**src/rtl/serial_subtractor_pkg.sv**
```systemverilog
// Shared types and helpers for the multi-cycle serial subtractor.
// The FSM encoding is fixed so legacy code can match on the raw 2-bit values.
package serial_subtractor_pkg;

    localparam logic [1:0] S_IDLE = 2'd0;
    localparam logic [1:0] S_RUN  = 2'd1;
    localparam logic [1:0] S_DONE = 2'd2;

    typedef enum logic [1:0] {
        IDLE = S_IDLE,
        RUN  = S_RUN,
        DONE = S_DONE
    } state_t;

    // One spare bit so the counter can hold N itself without wrapping.
    function automatic int cnt_width(input int n);
        return $clog2(n) + 1;
    endfunction

endpackage

```
**src/rtl/serial_subtractor_fs.sv**
```systemverilog
// Single-bit full subtractor cell: d = x - y - bi, bo = borrow out.
module fs_cell (
    input  logic x,
    input  logic y,
    input  logic bi,
    output logic d,
    output logic bo
);

    assign d  = x ^ y ^ bi;
    assign bo = (~x & y) | (bi & ~(x ^ y));

endmodule

```
**src/rtl/serial_subtractor.sv**
```systemverilog
// Serial subtractor: diff = a - b - bin, BITS_PER_CYCLE bits per clock.
// Define SERSUB_OVERFLOW_EN to add the two's-complement overflow output ovf.
module serial_subtractor
    import serial_subtractor_pkg::*;
#(
    parameter int WIDTH          = 8,
    parameter int BITS_PER_CYCLE = 1
) (
    input  logic             clk,
    input  logic             rst,
    input  logic             start,
    input  logic [WIDTH-1:0] a,
    input  logic [WIDTH-1:0] b,
    input  logic             bin,
    output logic             busy,
    output logic             done,
    output logic [WIDTH-1:0] diff,
    output logic             bout
`ifdef SERSUB_OVERFLOW_EN
    ,
    output logic             ovf
`endif
);

    localparam int BPC_SAFE = (BITS_PER_CYCLE < 1) ? 1 : BITS_PER_CYCLE;
    localparam int N        = WIDTH / BPC_SAFE;
    localparam int CW       = cnt_width(N);

    generate
        if (BITS_PER_CYCLE < 1) begin : g_bpc_err
            $error("serial_subtractor: BITS_PER_CYCLE must be >= 1");
        end else if (WIDTH < 1 || (WIDTH % BITS_PER_CYCLE) != 0) begin : g_width_err
            $error("serial_subtractor: BITS_PER_CYCLE must divide WIDTH");
        end
    endgenerate

    state_t                    state;
    logic [WIDTH-1:0]          ad_sr;
    logic [WIDTH-1:0]          b_sr;
    logic                      borrow;
    logic [CW-1:0]             cnt;
    logic [BITS_PER_CYCLE-1:0] chunk_x;
    logic [BITS_PER_CYCLE-1:0] chunk_y;
    logic [BITS_PER_CYCLE-1:0] chunk_d;
    logic [BITS_PER_CYCLE:0]   chain;
    logic [WIDTH-1:0]          diff_nxt;
    logic                      accept;
    logic                      last;

    assign busy    = (state == RUN);
    assign done    = (state == DONE);
    assign accept  = start && (state != RUN);
    assign last    = (cnt == CW'(N - 1));

    assign chunk_x  = ad_sr[BITS_PER_CYCLE-1:0];
    assign chunk_y  = b_sr[BITS_PER_CYCLE-1:0];
    assign chain[0] = borrow;

    generate
        for (genvar i = 0; i < BITS_PER_CYCLE; i++) begin : g_cell
            fs_cell u_cell (
                .x  (chunk_x[i]),
                .y  (chunk_y[i]),
                .bi (chain[i]),
                .d  (chunk_d[i]),
                .bo (chain[i+1])
            );
        end
    endgenerate

    // Minuend bits leave at the LSB while difference bits enter at the MSB,
    // so one register serves as both the a operand and the partial result.
    generate
        if (N == 1) begin : g_single
            assign diff_nxt = chunk_d;
        end else begin : g_multi
            assign diff_nxt = {chunk_d, ad_sr[WIDTH-1:BITS_PER_CYCLE]};
        end
    endgenerate

    always_ff @(posedge clk or posedge rst) begin
        if (rst) begin
            state  <= IDLE;
            ad_sr  <= '0;
            b_sr   <= '0;
            borrow <= 1'b0;
            cnt    <= '0;
        end else begin
            case (state)
                RUN: begin
                    ad_sr  <= diff_nxt;
                    b_sr   <= b_sr >> BITS_PER_CYCLE;
                    borrow <= chain[BITS_PER_CYCLE];
                    cnt    <= cnt + 1'b1;
                    if (last) begin
                        state <= DONE;
                    end
                end
                default: begin
                    if (accept) begin
                        ad_sr  <= a;
                        b_sr   <= b;
                        borrow <= bin;
                        cnt    <= '0;
                        state  <= RUN;
                    end else begin
                        state <= IDLE;
                    end
                end
            endcase
        end
    end

    always_ff @(posedge clk or posedge rst) begin
        if (rst) begin
            diff <= '0;
            bout <= 1'b0;
        end else if (busy && last) begin
            diff <= diff_nxt;
            bout <= chain[BITS_PER_CYCLE];
        end
    end

`ifdef SERSUB_OVERFLOW_EN
    logic a_msb;
    logic b_msb;

    always_ff @(posedge clk or posedge rst) begin
        if (rst) begin
            a_msb <= 1'b0;
            b_msb <= 1'b0;
            ovf   <= 1'b0;
        end else begin
            if (accept) begin
                a_msb <= a[WIDTH-1];
                b_msb <= b[WIDTH-1];
            end
            if (busy && last) begin
                ovf <= (a_msb ^ b_msb) & (a_msb ^ diff_nxt[WIDTH-1]);
            end
        end
    end
`endif

endmodule
```
**config.mk**
```make
export PLATFORM = asap7
export DESIGN_NAME = serial_subtractor
export DESIGN_NICKNAME = d
export VERILOG_FILES = /design/src/rtl/serial_subtractor_pkg.sv /design/src/rtl/serial_subtractor_fs.sv /design/src/rtl/serial_subtractor.sv
export SDC_FILE = /design/constraint.sdc
export NUM_CORES = 1
export LEC_CHECK = 0
export ABC_AREA = 1
export BUFFER_PORTS_ARGS = -buffer_cell BUFx2_ASAP7_75t_R
export CAP_MARGIN = 0
export CORE_MARGIN = 2
export CORE_UTILIZATION = 40
export CORNER = WC
export CTS_CLUSTER_DIAMETER = 40
export DETAILED_ROUTE_END_ITERATION = 16
export SLEW_MARGIN = 30
export SYNTH_ARGS = -nofsm -noshare
export SYNTH_HDL_FRONTEND = slang
export SYNTH_SLANG_ARGS = --single-unit
```
**constraint.sdc**
```tcl
# times in ps, capacitances in fF
create_clock -name clk -period 360 [get_ports clk]
set_input_delay 18 -clock clk [delete_from_list [all_inputs] [get_ports clk]]
set_output_delay 18 -clock clk [all_outputs]
set_load 3 [all_outputs]
```
==> results of run 1 <==
[timing repair]
action,CTS,global route
endpoints found under the setup margin,2,5
hold buffers,29,1
setup buffers,2,4
resized for setup,1,0
endpoints found under the hold margin,49,5
pin swaps,0,1
[metrics by stage]
stage,utilization (%),cell area [um^2]
2_1_floorplan,-,27.6
3_3_place_gp,49.3,31.1
3_5_place_dp,49.3,31.1
4_1_cts,54.2,34.1
5_1_grt,55.0,34.7
6_report,55.0,34.7
[tightest hold or removal path: cells and delay by family]
family                 cells  cell delay, ps
AND/OR/NAND/NOR            2              49
buffers and inverters      1              47
[power groups by stage]
stage | clock network [mW] | logic [mW] | registers (mW)
2_1_floorplan | 0 | 0.196 | 0.154
3_3_place_gp | 0 | 0.222 | 0.156
3_5_place_dp | 0 | 0.224 | 0.156
4_1_cts | 0.0523 | 0.233 | 0.154
5_1_grt | 0.0553 | 0.253 | 0.156
6_report | 0.0514 | 0.237 | 0.153
[area by class of cell]
class	instances	area share, %
multi-input combinational	108	33.0
clock buffer	7	2.06
tap	58	4.88
inverter	29	4.12
tie	32	4.04
sequential	32	35.0
timing repair buffer	75	16.9
[routing by layer]
metal / vias to the layer above / GRT usage, %
M1: 733 / -
M2: 1040 / 9.73
M3: 66 / 8.10
M4: 21 / 1.93
M5: 0 / 1.79
M6: 0 / 0
M7: - / 0
[cells in the final DEF (no fill, tap or decap), drive strengths merged]
master	count
OAI21	25
FA	1
AOI21	19
XNOR2	1
AND2	1
DFFASRHQN	32
NAND3	2
INV	29
BUF	82
AO22	1
OA21	1
TIEHI	32
NOR2	19
NAND2	24
OAI22	1
OR3	13
[registers in the layout, indices dropped and copies added, names as in the netlist]
name / flops
ad_sr: 8
bout: 1
cnt: 4
borrow: 1
b_sr: 8
state: 2
diff: 8
[cell families after synthesis]
group           after synthesis
simple gates                 59
compound gates               47
buf+inv                      37
flops                        32
xor+xnor                      1
fa+ha+maj                     1
other cells                   1
[path summary, 6_finish.rpt]
path | end | slack (ps) | cells after the start
max | cnt[3]$_DFFE_PP0P_ | 13 | 5
min | ad_sr[1]$_DFFE_PP0P_ | 12 | 3
max reg2reg | cnt[3]$_DFFE_PP0P_ | 13 | 5
min reg2reg | diff[3]$_DFFE_PP0P_ | 87 | 1
max in group asynchronous | ad_sr[3]$_DFFE_PP0P_ | 291 | 4
min in group asynchronous | diff[4]$_DFFE_PP0P_ | 24 | 4
==> impl_metrics.toml, run 1 <==
[detailed_routing]
drc = 0
routed_wl_um = 496
wl_m2_um = 204
ant_nets = 0
dr.pass1.iters = 3
avgRoutedWirePerCell_um = 1.45
wl_m3_um = 229
m4RoutedLength_um = 34
vias_per_cell = 5.45
first_iter_violations = 49
top_layer = "M5"
vias = 1860

[synthesis]
ys.flop_type = "DFFASRHQNx1"
synth_seq_cells = 32
synth.distinct_cells = 26
synth-compound-area-share_pct = 21.0
ys_seq_area_share_pct = 46.2
synth_xor_area_share_pct = 0.611
syn_area_um2 = 26.2
synthCells = 178
yosys-top-cells-count = "DFFASRHQNx1, INVx1, OAI21x1, NAND2x1, AOI21x1"
yosys_warnings = 1
synth_fa_ha_area_share_pct = 0.778
async_flop_share_pct = 100
synth_area_leaders = "DFFASRHQNx1, OAI21x1, AOI21x1, NAND2x1, NOR2x1"
synth_simple_gate_area_share_pct = 21.2
synth_area_per_cell_um2 = 0.147
synth_comb_area_leader = "simple AND/OR/NAND/NOR gates"
synth_most_common_cell = "DFFASRHQNx1"
yosysTopAreaCell = "DFFASRHQNx1"
synth_top_area_share_pct = 46.2

[cts]
cts_tree = "done"
cts_buffers = 5
cts.sinks = 32
cts_max_path_buffers = 2
cts.clk_slew.worst_paths_ps = 44
clk_latency_ps = 73
htree_levels = 2
cts-root-buf = "BUFx2"

[sta]
setup_ws_ps = 13.1
slew_viol_final = 0
fmax_mhz = 2880
worst_pin_slew_ps = 147
finalHoldViolations = 0
fin_worst_skew_ps = 6.30
tns_ps = 0
rsz0062_at_grt = "no"
fin_crit_sh_pct = 96.4
setup_viol = 0
fin_hold_ws_ps = 12.2
slew_headroom_pct = 54.1
period_needed_ps = 347

[finish]
multi_input_area_um2 = 11.4
fin_cells = 341
syn_to_final_growth_pct = 32.1
regArea_um2 = 12.1
diodes = 0
num-nets-final = 304
fill_cells = 339
drive_above_1_share_pct = 32.5

[floorplanning]
fp.dieH_um = 12.1
die_area_um2 = 146
floorplan.rows = 29
die_w_um = 12.1
io_pins = 31
start_util_pct = 41.7
coreArea_um2 = 63.0

[critical_path]
crit_start = "state[1]$_DFFE_PP0P_"
end_kind = "flop"
startpoint_type = "flop"
worstPathCellList = "BUFx2 > AOI21x1 > BUFx2 > AOI21x1 > OAI21x1"
crit_arrival_ps = 388
rr_startpoint = "state[1]$_DFFE_PP0P_"
path_max_fanout = 6
worstPathRequired_ps = 401
critPathBufInv = 2
path_class = "flop to flop"
cp_slowest_stage_delay_ps = 100
critPathSlowestCell = "DFFASRHQNx1"
critPathTopFamily = "buffers and inverters"

[power]
power.switching_mw = 0.190
p_comb_share_pct = 53.7
total_power_mw = 0.442
p_leak_nw = 325
pwr-share-clk_pct = 11.6
power.density_nw_per_um2 = 12800
sequentialPowerShare_pct = 34.7
switching_share_pct = 43.0
ir_worst_vdd_uv = 2800
internal_power_mw = 0.252

[placed_design]
dp_hpwl_um = 362
place_congestion = 0.536
dp.cells = 298
post-place-ws_ps = 16.7
port-buffer-count = 30

[grt]
grt_overflow = 0
grt_pass1_wl_um = 856
grt_pass1_vias = 1771
grt_use_total_pct = 4.39
grt_max_degree = 33

[outcome]
outcome = "complete, no violations"

[run]
cap_violations = 0

[min_path]
min_path_type = "primary input to flop"
worstHoldStart = "start"
Power figures use the tool's default switching activity.
==> run 2, diff against run 1 <==
Settings changed: CAP_MARGIN 0 to 10, CTS_BUF_LIST set to BUFx16f_ASAP7_75t_R, PLACE_DENSITY set to 0.63.
==> run 2 against run 1 <==
  * Final cell count fell by 5.9%
  * Die area stayed put
  * Power increased by 11%
  * Register-to-register slack better by 23 ps
  * Clock power increased by 110%
  * Count of clock-buffer cells in the layout decreased by 2
  * First-iteration DRC count is 16% higher
  * Utilization is 1.1 points lower
  * Final area down 1.9%
  * Via count fell by 7.8%
==> impl_metrics.toml, run 2 (synthesis results as in run 1) <==
[outcome]
outcome = "complete, no violations"

[floorplanning]
die_area_um2 = 146
io_pins = 31
fp.dieH_um = 12.1
floorplan.rows = 29
start_util_pct = 41.7
die_w_um = 12.1
coreArea_um2 = 63.0

[placed_design]
dp_hpwl_um = 371
place_congestion = 0.527
port-buffer-count = 30
postPlaceCellArea_um2 = 31.0
dp.cells = 298

[finish]
regArea_um2 = 12.1
final_common_cell = "BUFx2"
reg_top3 = "ad_sr: 8 flops, b_sr: 8 flops, diff: 8 flops"
finalInstanceArea_um2 = 34.0
fin_util_pct = 54.0
final_cell_mix = "BUFx2, DFFASRHQNx1, TIEHIx1, INVx1, OAI21x1"
syn_to_final_growth_pct = 29.6
num-nets-final = 283
diodes = 0
fill_cells = 364
drive_above_1_share_pct = 26.6
fin_cells = 321
multi_input_area_um2 = 11.4

[cts]
cts.sinks = 32
cts_buffers = 5
cts-root-buf = "BUFx16f"
cts_tree = "done"
clk_latency_ps = 54
cts.clk_slew.worst_paths_ps = 14
htree_levels = 2
cts_max_path_buffers = 2

[critical_path]
path_max_fanout = 17
startpoint_type = "flop"
ff2ff_setup_slack_ps = 36
path_class = "flop to output port"
end_kind = "output port"
worstPathRequired_ps = 342
crit_arrival_ps = 317

[grt]
grt_overflow = 0
grt_pass1_vias = 1692
grt_max_degree = 33
grt_pass1_wl_um = 840
grt_use_total_pct = 4.35

[power]
p_leak_nw = 320
total_power_mw = 0.489
power.density_nw_per_um2 = 14400
ir_worst_vdd_uv = 3980

[detailed_routing]
avgRoutedWirePerCell_um = 1.50
vias = 1715
drc = 0
m4RoutedLength_um = 41
wl_m2_um = 199
ant_nets = 0
first_iter_violations = 57
routed_wl_um = 482
wl_m3_um = 218
dr.pass1.iters = 2
vias_per_cell = 5.34

[run]
cap_violations = 0

[sta]
slew_headroom_pct = 53.0
period_needed_ps = 335
worst_pin_slew_ps = 151
fin_crit_sh_pct = 93.0
tns_ps = 0
finalHoldViolations = 0
setup_viol = 0
rsz0062_at_grt = "no"
fmax_mhz = 2990
slew_viol_final = 0
fin_worst_skew_ps = 2.56

[min_path]
min_path_type = "primary input to async pin"
==> run 2: path summary, 6_finish.rpt <==
path / depth (start not counted) / to / from
max in group asynchronous: 4 / cnt[1]$_DFFE_PP0P_ / rst
worst max-delay path: 4 / busy / state[1]$_DFFE_PP0P_
worst min register to register: 1 / diff[3]$_DFFE_PP0P_ / ad_sr[4]$_DFFE_PP0P_
worst max register to register: 5 / cnt[3]$_DFFE_PP0P_ / cnt[1]$_DFFE_PP0P_
worst min-delay path: 3 / diff[4]$_DFFE_PP0P_ / rst
min in group clk: 5 / b_sr[2]$_DFFE_PP0P_ / b[2]
==> run 2: final cells by class <==
| type | instances | share of cell area, % |
|---|---|---|
| tie | 32 | 4.12 |
| multi-input combinational | 108 | 33.6 |
| sequential | 32 | 35.7 |
| timing repair buffer | 54 | 12.3 |
| clock buffer | 5 | 4.72 |
| tap | 58 | 4.97 |
| clock inverter | 3 | 0.429 |
| inverter | 29 | 4.16 |
==> run 2: timing repair <==
item | 4_1_cts | 5_1_grt
endpoints found under the hold margin | 11 | 4
resized for setup | 0 | 0
setup buffers | 0 | 1
hold buffers | 11 | 1
endpoints found under the setup margin | 0 | 1
==> run 2: metal layers <==
metal | part of all wire, % | track usage (%)
M7 | 0 | 0
M3 | 45 | 7.90
M5 | 4.6 | 1.49
M4 | 8.5 | 2.12
M6 | 0 | 0
M2 | 41 | 9.84
==> run 2: worst max-delay path, cell delays in order, from the launching register on <==
cell,delay [ps]
DFFASRHQNx1,84
BUFx6f,48
INVx5,15
NOR2x2,53
BUFx2,59
==> run 2: power by group <==
group          internal (mW)  switching, mW  total [mW]
Sequential             0.130         0.0252       0.155
Combinational         0.0877          0.136       0.224
Clock                 0.0760         0.0344       0.110
==> run 2: per-stage QoR <==
stage / setup slack [ps] / hold WS (ps)
finish: 25.3 / 1.06
global route: 9.69 / 1.63
CTS: 10.9 / 18.7
detailed placement: 29.8 / 52.6
global placement: 30.8 / 52.4
floorplan: 8.68 / 23.9
==> run 3, diff against run 2 <==
Settings changed: PLACE_DENSITY 0.63 to 0.66.
==> run 3 against run 2 <==
  * Clock power up 5%
  * Die area unchanged
  * Setup slack worse by 10 ps
  * Sequential cell count is the same
  * Sequential power about the same
  * Critical path depth stayed put
  * Count of clock-buffer cells in the layout unchanged
  * First-iteration DRC count rose by 3.5%
  * Utilization up 0.12 points
  * Hold slack worse by 0.94 ps
  * Largest cell class unchanged
==> impl_metrics.toml, run 3 (synthesis results as in run 1) <==
[floorplanning]
start_util_pct = 41.7
io_pins = 31
coreArea_um2 = 63.0
die_w_um = 12.1
die_area_um2 = 146
floorplan.rows = 29
fp.dieH_um = 12.1

[cts]
cts.sinks = 32
cts_max_path_buffers = 2
cts_tree = "done"
htree_levels = 2
cts-root-buf = "BUFx16f"
clk_latency_ps = 55
ctsResizeCount = 0
cts.clk_slew.worst_paths_ps = 14
cts_buffers = 5

[sta]
setup_viol = 0
tns_ps = 0
slew_headroom_pct = 52.3
slew_viol_final = 0
setup_ws_ps = 15.2
worst_pin_slew_ps = 153
rsz0062_at_grt = "no"
period_needed_ps = 345
fmax_mhz = 2900
fin_crit_sh_pct = 95.8
fin_worst_skew_ps = 2.88
finalHoldViolations = 0
fin_hold_ws_ps = 0.115

[finish]
fill_cells = 360
reg_top3 = "ad_sr: 8 flops, b_sr: 8 flops, diff: 8 flops"
fin_cells = 321
drive_above_1_share_pct = 27.4
final_cell_mix = "BUFx2, DFFASRHQNx1, TIEHIx1, INVx1, OAI21x1"
diodes = 0
num-nets-final = 283
finalInstanceArea_um2 = 34.1
final_common_cell = "BUFx2"
syn_to_final_growth_pct = 29.8
fin_util_pct = 54.1

[detailed_routing]
first_iter_violations = 59
ant_nets = 0
dr.pass1.iters = 3
vias = 1768
avgRoutedWirePerCell_um = 1.53
routed_wl_um = 491
vias_per_cell = 5.51
drc = 0

[placed_design]
dp.cells = 298
place_congestion = 0.517
post-place-ws_ps = 28.6
dp_hpwl_um = 365
postPlaceCellArea_um2 = 31.0
port-buffer-count = 30

[power]
p_leak_nw = 322
p_comb_share_pct = 45.5
sequentialPowerShare_pct = 31.4
power.density_nw_per_um2 = 14500
internal_power_mw = 0.295
ir_worst_vdd_uv = 3790
switching_share_pct = 40.4
pwr-share-clk_pct = 23.2
total_power_mw = 0.495
power.switching_mw = 0.200

[critical_path]
startpoint_type = "flop"
rr_startpoint = "state[1]$_DFFE_PP0P_"
worstPathCellList = "BUFx6f > INVx5 > NOR2x2 > BUFx2"
reg2regPathDepth = 5
crit_arrival_ps = 327
worstPathRequired_ps = 342
path_class = "flop to output port"
path_max_fanout = 17
critPathSlowestCell = "DFFASRHQNx1"
r2r-end = "b_sr[5]$_DFFE_PP0P_"
end_kind = "output port"
ff2ff_setup_slack_ps = 29
critPathTopFamily = "buffers and inverters"
critPathBufInv = 3
cp_slowest_stage_delay_ps = 85

[min_path]
min_path_type = "primary input to async pin"

[grt]
grt_use_total_pct = 4.30
grt_pass1_vias = 1693
grt_max_degree = 33
grt_pass1_wl_um = 829
grt_overflow = 0

[outcome]
outcome = "complete, no violations"

[run]
cap_violations = 0
[run 3: worst max-delay path by stage]
stage | cells past startpoint | from | end
3_3_place_gp | 5 | state[0]$_DFFE_PP0P_ | cnt[3]$_DFFE_PP0P_
3_5_place_dp | 5 | state[0]$_DFFE_PP0P_ | cnt[3]$_DFFE_PP0P_
6_report | 4 | state[1]$_DFFE_PP0P_ | busy
4_1_cts | 4 | state[0]$_DFFE_PP0P_ | done
5_1_grt | 4 | state[1]$_DFFE_PP0P_ | busy
2_1_floorplan | 6 | state[1]$_DFFE_PP0P_ | ad_sr[1]$_DFFE_PP0P_
[run 3: worst register-to-register path, stage by stage, from the launching register on]
cell         delay (ps)
DFFASRHQNx1          91
BUFx6f               47
NAND2x2              89
NOR2x1               47
AOI21x1              28
NAND2x1              17
[run 3: layer usage]
| metal | wire, um | track usage [%] | share of wire (%) | vias to the layer above |
|---|---|---|---|---|
| M7 | 0 | 0 | 0 | - |
| M6 | 0 | 0 | 0 | 0 |
| M5 | 25 | 1.96 | 5.1 | 0 |
| M4 | 48 | 2.15 | 9.8 | 20 |
| M3 | 225 | 7.57 | 46 | 97 |
| M2 | 192 | 9.56 | 39 | 959 |
| M1 | - | - | - | 692 |
[run 3: layout make-up]
cell class,count,area (um^2),area share [%]
Inverter,29,1.41,4.15
Tap cell,58,1.69,4.96
Multi-Input combinational cell,108,11.4,33.5
Timing Repair Buffer,54,4.18,12.3
Clock buffer,5,1.60,4.71
Sequential cell,32,12.1,35.6
Tie cell,32,1.40,4.11
Clock inverter,3,0.219,0.642
[run 3: repair_timing]
item,4_1_cts,5_1_grt
setup endpoints to repair,0,1
endpoints found under the hold margin,11,6
hold buffers,11,1
setup buffers,0,1
[run 3: power by group through the flow]
| stage | registers, mW | clock network [mW] | logic [mW] |
|---|---|---|---|
| after floorplan | 0.154 | 0 | 0.196 |
| after global placement | 0.156 | 0 | 0.221 |
| after detailed placement | 0.156 | 0 | 0.223 |
| after CTS | 0.156 | 0.116 | 0.225 |
| after global routing | 0.157 | 0.119 | 0.239 |
| final | 0.155 | 0.115 | 0.225 |
